<file path="src/rtl/pipeline_ctrl.sv">
// Pipeline sequencer: turns debug commands, load-use stalls, taken branches and
// decoded HALT into per-stage register enables/flushes, draining before freezing.
module pipeline_ctrl #(
    parameter int CNT_WIDTH    = 32,
    parameter int DRAIN_CYCLES = 3
) (
    input  logic                 clk,
    input  logic                 i_rst,
    input  logic                 i_start,
    input  logic                 i_step,
    input  logic                 i_halt_req,
    input  logic                 i_load_use,
    input  logic                 i_branch_taken,
    input  logic                 i_halt_instr,
    output logic                 o_pc_en,
    output logic                 o_if_id_en,
    output logic                 o_id_ex_en,
    output logic                 o_ex_mem_en,
    output logic                 o_mem_wb_en,
    output logic                 o_if_id_flush,
    output logic                 o_id_ex_flush,
    output logic [2:0]           o_state,
    output logic                 o_done,
    output logic [CNT_WIDTH-1:0] o_cycle_cnt
);

    typedef enum logic [2:0] {
        IDLE  = 3'd0,
        RUN   = 3'd1,
        STEP  = 3'd2,
        DRAIN = 3'd3,
        DONE  = 3'd4
    } state_t;

    localparam int DW = (DRAIN_CYCLES > 1) ? $clog2(DRAIN_CYCLES) : 1;
    localparam logic [DW-1:0] DRAIN_LAST = DW'(DRAIN_CYCLES - 1);

    state_t          state;
    logic [DW-1:0]   drain_cnt;
    logic            adv;
    logic            halt_accept;

    assign adv         = (state == RUN) || (state == STEP) || (state == DRAIN);
    // A load-use stall holds the HALT in ID, so it cannot be accepted that cycle.
    assign halt_accept = ((state == RUN) || (state == STEP)) && i_halt_instr && !i_load_use;

    // NOTE: sequential state uses non-blocking assignments so every register
    // samples the pre-edge values regardless of statement order.
    always_ff @(posedge clk) begin
        if (i_rst) begin
            state       <= IDLE;
            drain_cnt   <= '0;
            o_cycle_cnt <= '0;
        end else begin
            if (adv && !(&o_cycle_cnt))
                o_cycle_cnt <= o_cycle_cnt + 1'b1;

            case (state)
                IDLE: begin
                    if (i_start)     state <= RUN;
                    else if (i_step) state <= STEP;
                end
                RUN: begin
                    if (halt_accept) begin
                        state     <= DRAIN;
                        drain_cnt <= '0;
                    end else if (i_halt_req) begin
                        state <= IDLE;
                    end
                end
                STEP: begin
                    if (halt_accept) begin
                        state     <= DRAIN;
                        drain_cnt <= '0;
                    end else begin
                        state <= IDLE;
                    end
                end
                DRAIN: begin
                    if (drain_cnt == DRAIN_LAST) state <= DONE;
                    else                         drain_cnt <= drain_cnt + 1'b1;
                end
                DONE:    state <= DONE;
                default: state <= IDLE;
            endcase
        end
    end

    // NOTE: every output gets a default before the case so no path infers a latch.
    always_comb begin
        o_pc_en       = 1'b0;
        o_if_id_en    = 1'b0;
        o_id_ex_en    = 1'b0;
        o_ex_mem_en   = 1'b0;
        o_mem_wb_en   = 1'b0;
        o_if_id_flush = 1'b0;
        o_id_ex_flush = 1'b0;

        case (state)
            RUN, STEP: begin
                o_id_ex_en  = 1'b1;
                o_ex_mem_en = 1'b1;
                o_mem_wb_en = 1'b1;
                if (i_load_use) begin
                    o_id_ex_flush = 1'b1;
                end else if (i_halt_instr) begin
                    o_if_id_flush = 1'b1;
                end else begin
                    o_pc_en       = 1'b1;
                    o_if_id_en    = 1'b1;
                    o_if_id_flush = i_branch_taken;
                end
            end
            DRAIN: begin
                o_id_ex_en    = 1'b1;
                o_ex_mem_en   = 1'b1;
                o_mem_wb_en   = 1'b1;
                o_id_ex_flush = 1'b1;
            end
            default: ;
        endcase
    end

    assign o_state = state;
    assign o_done  = (state == DONE);

endmodule

</file>
<file path="config.mk">
export PLATFORM = ihp-sg13g2
export DESIGN_NAME = pipeline_ctrl
export DESIGN_NICKNAME = d
export VERILOG_FILES = /design/src/rtl/pipeline_ctrl.sv
export SDC_FILE = /design/constraint.sdc
export NUM_CORES = 1
export LEC_CHECK = 0
export ABC_AREA = 1
export BUFFER_PORTS_ARGS = -buffer_cell sg13g2_buf_2
export CAP_MARGIN = 20
export CORE_MARGIN = 22
export CORE_UTILIZATION = 55
export CTS_CLUSTER_SIZE = 4
export DETAILED_ROUTE_END_ITERATION = 7
export PLACE_DENSITY = 0.88
export SLEW_MARGIN = 5
export SYNTH_ARGS = -nofsm -noshare
export SYNTH_HDL_FRONTEND = slang
export SYNTH_SLANG_ARGS = --single-unit
export TNS_END_PERCENT = 5
</file>
<file path="constraint.sdc">
create_clock -name clk -period 2.5 [get_ports clk]
set_input_delay 0.125 -clock clk [delete_from_list [all_inputs] [get_ports clk]]
set_output_delay 0.125 -clock clk [all_outputs]
set_load 0.005 [all_outputs]
</file>
# Yosys cells after proc, flatten, opt, wreduce, memory -nomap -nowiden
# Cells that the tools add are included.
[word_totals]
ramBits = 0
reg_bits = 37
latch_bits = 0
mem_count = 0
romBits = 0
word_cells = 48
[classes]
n_mux = 19
n_div = 0
n_lt_le_gt_ge = 0
mul = 0
reduce_logical = 14
bitwise_logic = 0
eq_ne = 10
n_addsub = 2
n_shift = 0
[op_table]
columns = ["operator", "n"]
rows = [
  ["32-bit by 1-bit adder with 32-bit output (second input constant)", 1],
  ["32-bit AND reduction", 1],
  ["3-bit 2-to-1 mux", 5],
  ["3-bit case mux with 5 select lines", 1],
  ["1-bit 2-to-1 mux", 8],
  ["3-bit by 2-bit == test with 1-bit output (second input constant)", 2],
  ["2-bit 2-to-1 mux", 3],
  ["3-bit != test (second input constant)", 2],
  ["3-bit AND reduction", 2],
  ["2-bit by 1-bit != test with 1-bit output (second input constant)", 2],
  ["2-bit case mux with 2 select lines", 1],
  ["3-bit by 1-bit == test with 1-bit output (second input constant)", 1],
  ["3-bit == test (second input constant)", 1],
  ["1-bit logical AND", 3],
  ["3-bit zero test", 1],
  ["3-bit OR reduction", 1],
  ["2-bit by 1-bit adder with 2-bit output (second input constant)", 1],
  ["2-bit == test (second input constant)", 1],
  ["1-bit zero test", 2],
  ["1-bit logical OR", 2],
  ["2-bit != test (second input constant)", 1],
  ["1-bit case mux with 2 select lines", 1],
  ["2-bit nonzero test", 1],
  ["2-bit OR reduction", 1],
]

# Depth between registers and ports, before layout
# Gate-level depths: netlist of the first run.
[logic_depth]
depth_word = 6
depth_mapped = 16
mapped_depth_nobuf = 15

# Least setup slack after synthesis of the first run
# OpenSTA, ideal clock, no wires.
[synth_timing]
path_type = "register to register"
from = "reg o_cycle_cnt[0]"
to = "reg o_cycle_cnt[12]"
setup_ns = 0.119
arrival_time_ns = 1.886
setup_slack_ns = 0.495
stages_incl_launch_ff = 14
required_ns = 2.381
synth_period_minus_slack_ns = 2.005
cell_sequence = "dfrbpq_1 -> nand3_1 -> nor3_2 -> nand4_1 -> nor3_2 -> nand4_1 -> nor3_2 -> nand4_1 -> nor3_2 -> nand4_1 -> nor3_2 -> nor2_2 -> nand2_2 -> nor2b_2"
[synth_between]
elab_chain_cells = 3
word_cells_on_any_way = 4
[synth_lines]
columns = ["item", "line", "text"]
rows = [
  ["from (decl)", "24", "output logic [CNT_WIDTH-1:0] o_cycle_cnt"],
  ["from (signal assigned)", "56", "o_cycle_cnt <= o_cycle_cnt + 1'b1;"],
  ["branches (longest 3 deep; another with 32-bit by 1-bit adder with 32-bit output)", "-", ""],
]
# Parallel ways; which one is timed is not known.
# A chain may end at the register's enable or synchronous reset.

# Worst setup path after layout of the first run
[layout_timing]
from = "reg o_cycle_cnt[0]"
to = "reg o_cycle_cnt[22]"
# Same word-level chain as after synthesis.

==> summary.md, run 1 <==
| Metric | Value |
|---|---|
| Outcome | completed |
| Initial antenna violation count | 0 |
| FF-to-FF setup slack | 0.07 ns |
| Maximum Capacitance Violations | 0 |
| Sw frac | 19.7% |
| Fillers | 365 |
| Routability congestion estimate | 0.531 |
| Die H | 129 microns |
| Core Util, Final | 72.0% |
| Comb pwr share | 13.3% |
| CTS Buf Count | 9 |
| Clock-pin transition on the worst setup and hold timing paths | 0.04 ns |
| FMAX | 412 MHz |
| Synthesis-to-layout area growth | 27.5% |
| Leak Pwr | 143 nW |
| Die W | 129 microns |
| Slew HR | 91.1% |
| GRT Overall Usage | 7.16% |
| CP startpoint | o_cycle_cnt[0]$_SDFFE_PP0P_ |
| CP Max Fanout | 7 |
| Crit start category | flop |
| Share of the synthesized area in the top cell type | 45.7% |
| Yosys warning count | 1 |
| WL/cell | 20.9 microns |
| Drc violations | 0 |
| Syn Inst Count | 298 |
| Final wirelength | 8660 microns |
| DP Wirelength | 6550 microns |
| Initial core utilization | 56.5% |
| Switching pwr | 0.255 mW |
| Vias per cell | 5.26 |
| Power Density | 256 nW/um^2 |
| Pre-CTS setup slack | -0.00372 ns |
| CTS Buffer Depth | 2 |
| Via count | 2182 |
| Vias in the first global route | 2106 |
| Critical path data arrival time | 2.53 ns |
| Fin crit period | 2.43 ns |
| Final hold vios | 0 |
| Clock Sinks | 37 |
| FF/Latch Area | 1820 sq um |
| Layout cell share with drive strength beyond 1 | 21.9% |
| Crit path to | o_cycle_cnt[22]$_SDFFE_PP0P_ |
| Register bit total from synthesis | 37 |
| Kind of critical path | flop to flop |
| CP endpoint kind | flop |
| Worst VDD drop | 2.32 mV |
| Largest net degree at the start of global routing | 9 |
| Actual slew at the worst max-slew pin | 0.223 ns |
| Post-Syn Area | 3970 sq um |
| CTS H-tree depth | 3 |
| Most frequent cells in the layout | buf_2, inv_1, nand2_1, nor2_1, tiehi |
| Synth unique cells | 26 |
| Number of setup violations in the final report | 0 |
| Port Buffers | 50 |
| Reg2reg end | o_cycle_cnt[22]$_SDFFE_PP0P_ |
| Layout net count | 422 |
| RSZ-0062 raised after global routing | true |
| First-pass GRT wire length | 13100 microns |
| ANT nets after route | 0 |
| IO Count | 51 |
| Max-slew violations | 0 |
| Max-fanout violation count | 0 |
| Final worst slack | 0.0741 ns |
| Core Rows | 22 |
| Clock network fraction of total power | 20.7% |
| CP Data Required Time | 2.61 ns |
| Die area | 16600 sq um |
| P_int | 1.04 mW |
| Commonest non-fill, non-tap cell in the layout | buf_2 |
| R2R cell count | 18 |
| Hold path depth | 2 |
| Hold Path Class | input port to flop |
| Synth area leader | dfrbpq_1 |
| Total global routing overflow | 0 |
| Clock latency on the worst-skew pair | 0.23 ns |
| Period utilization | 97.0% |
| CTS tree | built |
| Clock Root Buffer | buf_4 |
| Tapcell count | 0 |
| Sequential cell area fraction in the yosys report | 45.7% |
| Diodes inserted | 0 |
| First drt pass iteration count | 4 |
| Clock Skews | 0.00726 ns |
| Multi-input gate area | 1810 sq um |
| Cells taking the most area after synthesis | dfrbpq_1, nand2_1, nor2_1, inv_1, a21oi_1 |
| Reg power frac | 66.0% |
| Core area | 7030 sq um |
| Worst reg2reg startpoint | o_cycle_cnt[0]$_SDFFE_PP0P_ |
| DR iter-0 viols | 153 |
| Syn avg cell area | 13.3 sq um |
final cells by class:
cell class | instances | share of cell area, %
multi-input cells | 199 | 35.7
clock inverters | 3 | 0.323
tie cells | 37 | 5.31
flip-flops and latches | 37 | 36.0
inverters | 48 | 5.20
repair buffers | 82 | 14.9
clock buffers | 9 | 2.58
worst max-delay path, cell delays in order, from the launching register on:
cell and delay (ns):
dfrbpq_2 0.21, nand3_1 0.15, nor3_2 0.14, nand4_1 0.11
buf_2 0.12, nor3_2 0.12, nand4_1 0.19, nor3_2 0.15
nand3_1 0.16, nor3_2 0.14, nand3_1 0.12, nor3_2 0.12
nand3_1 0.15, buf_4 0.14, buf_4 0.10, nand2_1 0.05
nand2_1 0.06, nand2_1 0.04, nor2_1 0.04
synthesized netlist by cell type, drive strengths merged:
cell    number
a221oi       1
dfrbpq      37
nor3        19
nand3       27
nor2b        5
o21ai        6
xnor2        5
nand2       49
inv         48
buf         13
nor2        42
tiehi        1
nor4         2
nand4        5
and3         3
nand2b       3
and2         3
a21oi       27
a21o         2
power groups by stage:
stage                     registers (mW)  logic (mW)  clock network (mW)
final                              0.853       0.172               0.268
after global routing               0.854       0.194               0.301
after CTS                          0.852       0.165               0.278
after detailed placement           0.861       0.164                   0
after global placement             0.859       0.159                   0
after floorplan                    0.856       0.101                   0
flip-flops by register name, indices dropped and copies added, names as in the netlist:
| name | flops |
|---|---|
| drain_cnt | 2 |
| o_state | 3 |
| o_cycle_cnt | 32 |
timing repair:
item                       CTS  global route
pin swaps                    1            11
setup buffers                2            14
gates cloned                 0             0
hold buffers                 0             0
setup endpoints to repair   19            28
gates resized for setup      0            24
logic make-up after synthesis:
logic type	share of synthesized area, %
AOI/OAI and AO/OA	8.55
xor gates and xnor gates	1.83
buffers and inverters	9.61
DFF	45.7
other	0.183
and+or+nand+nor	34.1
how the worst min path moves through the flow:
stage / end / startpoint
3_3_place_gp: o_cycle_cnt[2]$_SDFFE_PP0P_ / o_cycle_cnt[2]$_SDFFE_PP0P_
6_report: o_state[1]$_SDFFE_PP0P_ / i_rst
4_1_cts: o_state[1]$_SDFFE_PP0P_ / i_rst
2_1_floorplan: o_cycle_cnt[18]$_SDFFE_PP0P_ / i_rst
5_1_grt: o_state[1]$_SDFFE_PP0P_ / i_rst
3_5_place_dp: o_cycle_cnt[9]$_SDFFE_PP0P_ / o_cycle_cnt[9]$_SDFFE_PP0P_
layer usage:
layer / share of wire (%) / routed length, microns / track usage, % / vias to the layer above
Metal1: - / - / - / 1172
Metal2: 54 / 4640 / 18.9 / 948
Metal3: 43 / 3720 / 10.7 / 60
Metal4: 3.5 / 299 / 0.0584 / 2
Metal5: 0.046 / 4 / 0 / -
through the flow:
step / TNS [ns] / cells / hold slack (ns) / total power [mW] / cell area, sq um
global placement: 0 / 387 / 0.294 / 1.02 / 4680
detailed placement: -0.00372 / 387 / 0.298 / 1.03 / 4680
global route: -2.43 / 415 / 0.0959 / 1.35 / 5060
CTS: 0 / 401 / 0.102 / 1.29 / 4840
finish: 0 / 415 / 0.104 / 1.29 / 5060
floorplan: 0 / 334 / 0.237 / 0.957 / 4230
Power figures use the tool's default switching activity.
==> run 2: changes to the inputs <==
--- a/config.mk
+++ b/config.mk
@@ -12,7 +12,7 @@
 export CORE_UTILIZATION = 55
 export CTS_CLUSTER_SIZE = 4
 export DETAILED_ROUTE_END_ITERATION = 7
-export PLACE_DENSITY = 0.88
+export PLACE_DENSITY = 0.91
 export SLEW_MARGIN = 5
 export SYNTH_ARGS = -nofsm -noshare
 export SYNTH_HDL_FRONTEND = slang
==> run 2 against run 1 <==
Effect of this change: clock power is essentially flat; power shrank 1.0%; non-clock buffer count shrank 9; first-iteration DRC count shrank 22%; fmax grew 3.2%; die area is the same; worst setup slack gained 0.076 ns; sequential power is essentially flat.
==> summary.md, run 2 (synthesis gave the netlist of run 1 again) <==
| Metric | Value |
|---|---|
| First-pass GRT wire length | 12200 microns |
| DR iter-0 viols | 120 |
| Worst stage delay on the critical path | 0.22 ns |
| Hold Path Class | input port to flop |
| Clock Sinks | 37 |
| CP Max Fanout | 8 |
| WL/cell | 19.2 microns |
| Metal3 routed WL | 3470 microns |
| Hold Buf Count CTS | 0 |
| Diodes inserted | 0 |
| Final hold vios | 0 |
| R2R cell count | 17 |
| Worst reg2reg startpoint | o_cycle_cnt[0]$_SDFFE_PP0P_ |
| Comb pwr share | 12.7% |
| ANT nets after route | 0 |
| Worst Path Buf+Inv | 3 |
| Register name with the most flops | o_cycle_cnt |
| Commonest non-fill, non-tap cell in the layout | buf_2 |
| Via count | 2101 |
| CTS tree | built |
| Critical path data arrival time | 2.44 ns |
| Clock network fraction of total power | 20.7% |
| CTS H-tree depth | 3 |
| Die W | 129 microns |
| Outcome | completed |
| Core Rows | 22 |
| Routability congestion estimate | 0.536 |
| Port Buffers | 50 |
| CTS Buffer Depth | 2 |
| Most numerous cell on the critical path | nor3_2 |
| Leak Pwr | 153 nW |
| Sw frac | 19.2% |
| Max-fanout violation count | 0 |
| Largest net degree at the start of global routing | 9 |
| Actual slew at the worst max-slew pin | 0.202 ns |
| Drc violations | 0 |
| Total global routing overflow | 0 |
| Reg power frac | 66.5% |
| RSZ-0062 raised after global routing | true |
| Crit start category | flop |
| Worst VDD drop | 1.85 mV |
| CTS Buf Count | 9 |
| Layout net count | 413 |
| Metal2 WL | 4010 microns |
| CP cell instances | nand3_1 > nor3_2 > nand4_1 > buf_2 > nor3_2 > nand4_1 > nor3_2 > nand3_1 > nor3_2 > nand3_1 > nor3_2 > nand3_1 > buf_1 > buf_2 > nand2_1 > nand2_1 > a21oi_1 |
| Fillers | 360 |
| IO Count | 51 |
| FF-to-FF setup slack | 0.15 ns |
| Fin crit period | 2.35 ns |
| Max-slew violations | 0 |
| Period utilization | 94.0% |
| Clock-pin transition on the worst setup and hold timing paths | 0.04 ns |
| Reg2reg end | o_cycle_cnt[2]$_SDFFE_PP0P_ |
| FMAX | 426 MHz |
| Clock latency on the worst-skew pair | 0.22 ns |
| Max FFs per register | 32 |
| P_int | 1.03 mW |
| Fin Hold WS | 0.0957 ns |
| CP Depth | 17 |
| Switching pwr | 0.246 mW |
| Synthesis-to-layout area growth | 23.7% |
| CP Data Required Time | 2.59 ns |
| Core Util, Final | 69.8% |
| Number of setup violations in the final report | 0 |
| Critical-path top delay cell | nand4_1 |
| Die area | 16600 sq um |
| Initial core utilization | 56.5% |
| Vias per cell | 5.17 |
| Crit path to | o_cycle_cnt[2]$_SDFFE_PP0P_ |
| Final wirelength | 7790 microns |
| Kind of critical path | flop to flop |
| Most frequent cells in the layout | buf_2, inv_1, nand2_1, nor2_1, tiehi |
| DR WL Metal4 | 307 microns |
| Die H | 129 microns |
| Slew HR | 91.9% |
| Power Density | 261 nW/um^2 |
| Tapcell count | 0 |
| First drt pass iteration count | 4 |
| Core area | 7030 sq um |
| GRT Overall Usage | 6.72% |
| Top delay family on crit path | simple AND/OR/NAND/NOR gates |
| Clock Skews | 0.00498 ns |
| Vias in the first global route | 2053 |
| Initial antenna violation count | 0 |
| Maximum Capacitance Violations | 0 |
| CP startpoint | o_cycle_cnt[0]$_SDFFE_PP0P_ |
| Layout cell share with drive strength beyond 1 | 19.0% |
| DP Wirelength | 6250 microns |
| Clock Root Buffer | buf_4 |
| CP endpoint kind | flop |
-- run 2: area by class of cell --
class                           count  area, sq um  share of cell area [%]
Sequential cell                    37         1810                    37.0
Multi-Input combinational cell    199         1770                    36.1
Timing Repair Buffer               73          640                    13.1
Tie cell                           37          269                    5.47
Inverter                           48          263                    5.36
Clock buffer                        9          131                    2.66
Clock inverter                      3         16.3                   0.333
-- run 2: layer usage --
metal | vias up | track usage [%] | share of wire, %
Metal3 | 58 | 10.5 | 45
Metal5 | - | 0 | 0
Metal1 | 1156 | - | -
Metal2 | 887 | 17.1 | 51
Metal4 | 0 | 0.0584 | 3.9
-- run 2: repair_timing --
item                                    in CTS  in global routing
pin swaps                                    0                  4
hold endpoints to repair                     0                  0
endpoints found under the setup margin      12                 29
setup buffers                                2                  5
gates resized for setup                      0                  8
-- run 2: worst min-delay path by stage --
stage | cells past startpoint | endpoint | from | slack, ns
6_report | 2 | o_cycle_cnt[31]$_SDFFE_PP0P_ | i_rst | 0.1
5_1_grt | 2 | o_cycle_cnt[31]$_SDFFE_PP0P_ | i_rst | 0.09
4_1_cts | 2 | o_cycle_cnt[31]$_SDFFE_PP0P_ | i_rst | 0.09
3_5_place_dp | 2 | drain_cnt[1]$_SDFFE_PP0P_ | drain_cnt[1]$_SDFFE_PP0P_ | 0.30
3_3_place_gp | 2 | o_cycle_cnt[2]$_SDFFE_PP0P_ | o_cycle_cnt[2]$_SDFFE_PP0P_ | 0.29
2_1_floorplan | 2 | o_cycle_cnt[18]$_SDFFE_PP0P_ | i_rst | 0.24
-- run 2: power by group through the flow --
| stage | registers, mW | logic [mW] | clock network, mW |
|---|---|---|---|
| CTS | 0.851 | 0.163 | 0.275 |
| detailed placement | 0.860 | 0.163 | 0 |
| floorplan | 0.856 | 0.101 | 0 |
| global placement | 0.859 | 0.160 | 0 |
| finish | 0.852 | 0.163 | 0.265 |
| global route | 0.853 | 0.184 | 0.299 |
-- run 2: stage by stage --
step	setup TNS, ns	total power [mW]	area [sq um]	worst slack [ns]	std cells
detailed placement	0	1.02	4680	0.0361	387
global placement	0	1.02	4680	0.214	387
global route	-0.711	1.34	4910	-0.0772	406
finish	0	1.28	4910	0.150	406
floorplan	0	0.957	4230	0.495	334
CTS	0	1.29	4840	0.0487	401
==> run 3: changes to the inputs <==
--- a/config.mk
+++ b/config.mk
@@ -6,11 +6,10 @@
 export NUM_CORES = 1
 export LEC_CHECK = 0
 export ABC_AREA = 1
-export BUFFER_PORTS_ARGS = -buffer_cell sg13g2_buf_2
+export BUFFER_PORTS_ARGS = -buffer_cell sg13g2_buf_1
 export CAP_MARGIN = 20
 export CORE_MARGIN = 22
 export CORE_UTILIZATION = 55
-export CTS_CLUSTER_SIZE = 4
 export DETAILED_ROUTE_END_ITERATION = 7
 export PLACE_DENSITY = 0.91
 export SLEW_MARGIN = 5
==> run 3 against run 2 <==
Effect of this change: clock skew up 0.00099 ns; first-iteration DRC count down 23%; clock power up 2%; die area unchanged; global-route usage down 0.088 points; power down 0.36%; sequential share of layout area up 0.90 points; critical path depth down 2; utilization down 1.7 points; clock-buffer cell count unchanged; highest routed layer unchanged.
==> summary.md, run 3 (synthesis gave the netlist of run 1 again) <==
| Metric | Value |
|---|---|
| Outcome | completed |
| Max FFs per register | 32 |
| CP Max Fanout | 6 |
| FMAX | 433 MHz |
| Initial antenna violation count | 0 |
| Final hold vios | 0 |
| Critical-path top delay cell | nand4_1 |
| CP startpoint | o_cycle_cnt[0]$_SDFFE_PP0P_ |
| WL/cell | 19.1 microns |
| Routability congestion estimate | 0.538 |
| Period utilization | 92.5% |
| Most frequent cells in the layout | buf_1, inv_1, nand2_1, nor2_1 |
| Drc violations | 0 |
| Final wirelength | 7670 microns |
| Maximum Capacitance Violations | 0 |
| Via count | 2064 |
| Vias per cell | 5.13 |
| Diodes inserted | 0 |
| Worst stage delay on the critical path | 0.25 ns |
| Clock Sinks | 37 |
| Crit start category | flop |
| Actual slew at the worst max-slew pin | 0.331 ns |
| CP endpoint kind | flop |
| Hold Path Class | input port to flop |
| Most numerous cell on the critical path | nor3_2 |
| Slew HR | 86.8% |
| Final setup TNS | 0 ns |
| CTS H-tree depth | 3 |
| P_int | 1.02 mW |
| CP cell instances | nand3_1 > nor3_2 > nand4_1 > buf_4 > nor3_2 > nand4_1 > buf_4 > nor3_2 > nand4_1 > nor3_2 > nand4_1 > nor3_2 > nor2_2 > nand2_2 > nor2b_2 |
| HP Start | i_start |
| ANT nets after route | 0 |
| RSZ-0062 raised after global routing | true |
| Commonest non-fill, non-tap cell in the layout | buf_1 |
| Clock Skews | 0.00597 ns |
| Clock Root Buffer | buf_4 |
| Top delay family on crit path | simple AND/OR/NAND/NOR gates |
| Clock latency on the worst-skew pair | 0.23 ns |
| First-pass GRT wire length | 11900 microns |
| Clock-pin transition on the worst setup and hold timing paths | 0.04 ns |
| Worst reg2reg startpoint | o_cycle_cnt[0]$_SDFFE_PP0P_ |
| First drt pass iteration count | 4 |
| CP Data Required Time | 2.62 ns |
| Core Util, Final | 68.1% |
| Clock network fraction of total power | 21.2% |
| Tapcell count | 0 |
| Total global routing overflow | 0 |
| Largest net degree at the start of global routing | 9 |
| CTS Buffer Depth | 2 |
| Port Buffers | 50 |
| Critical path data arrival time | 2.43 ns |
| Vias in the first global route | 2005 |
| Core Rows | 22 |
| Kind of critical path | flop to flop |
| Power Density | 267 nW/um^2 |
| Synthesis-to-layout area growth | 20.6% |
| Sw frac | 19.7% |
| Max-slew violations | 0 |
| CTS tree | built |
| DR iter-0 viols | 93 |
| Initial core utilization | 56.5% |
| Reg power frac | 66.7% |
| Switching pwr | 0.251 mW |
| Worst Path Buf+Inv | 2 |
| Number of setup violations in the final report | 0 |
| CTS Buf Count | 9 |
| Fin crit period | 2.31 ns |
| Max-fanout violation count | 0 |
| Worst VDD drop | 3.02 mV |
| Layout cell share with drive strength beyond 1 | 6.47% |
| Die area | 16600 sq um |
| Leak Pwr | 154 nW |
| Core area | 7030 sq um |
| IO Count | 51 |
| Die H | 129 microns |
| GRT Overall Usage | 6.63% |
| DP Wirelength | 6230 microns |
| Layout net count | 409 |
| Die W | 129 microns |
| Register name with the most flops | o_cycle_cnt |
| Comb pwr share | 12.1% |
-- run 3: cell count changes in the layout (fill, tap and decap cells not counted) --
| cell | change |
|---|---|
| buf_2 | -50 |
| dfrbpq_1 | +1 |
| buf_1 | +46 |
| dfrbpq_2 | -1 |
-- run 3: path summary, 6_finish.rpt --
kind / endpoint / slack [ns] / cells after the start
max: o_cycle_cnt[12]$_SDFFE_PP0P_ / 0.19 / 15
min: o_state[0]$_SDFFE_PP0P_ / 0.14 / 3
max reg2reg: o_cycle_cnt[12]$_SDFFE_PP0P_ / 0.19 / 15
min reg2reg: o_cycle_cnt[9]$_SDFFE_PP0P_ / 0.31 / 2
-- run 3: layout make-up --
cell class                 count  area (sq um)
tie                           37           269
multi-input combinational    199          1770
clock inverter                 3          16.3
inverter                      48           263
fill                         376          2240
clock buffer                   9           131
sequential                    37          1810
timing repair buffer          69           521
-- run 3: repair_timing --
action | in CTS | in global routing
setup endpoints to repair | 0 | 31
hold buffers | 0 | 0
gates resized for setup | 0 | 4
setup buffers | 0 | 3
-- run 3: worst min-delay path, cell delays in order --
cell      delay (ns)
buf_1           0.06
a221oi_1        0.11
nor2_1          0.04
-- run 3: routing by layer --
metal	routed length [microns]	part of all wire [%]	vias to the layer above	global-route usage, %
Metal1	-	-	1148	-
Metal2	4080	53	886	16.7
Metal3	3480	45	30	10.6
Metal4	109	1.4	0	0
Metal5	0	0	-	0
-- run 3: per-stage QoR --
step                      hold WS (ns)  setup slack [ns]  cells  cell area (sq um)  total power, mW
final                            0.144             0.188    402               4780             1.28
after global routing             0.136           -0.0442    402               4780             1.33
after CTS                        0.134            0.0624    399               4740             1.28
after detailed placement         0.299            0.0746    387               4590             1.01
after global placement           0.293             0.246    387               4590             1.01
after floorplan                  0.237             0.495    334               4230            0.957
-- run 3: power groups by stage --
stage,combinational (mW),sequential (mW),clock (mW)
floorplan,0.101,0.856,0
global placement,0.150,0.859,0
detailed placement,0.153,0.860,0
CTS,0.155,0.850,0.277
global route,0.174,0.852,0.302
finish,0.154,0.850,0.271
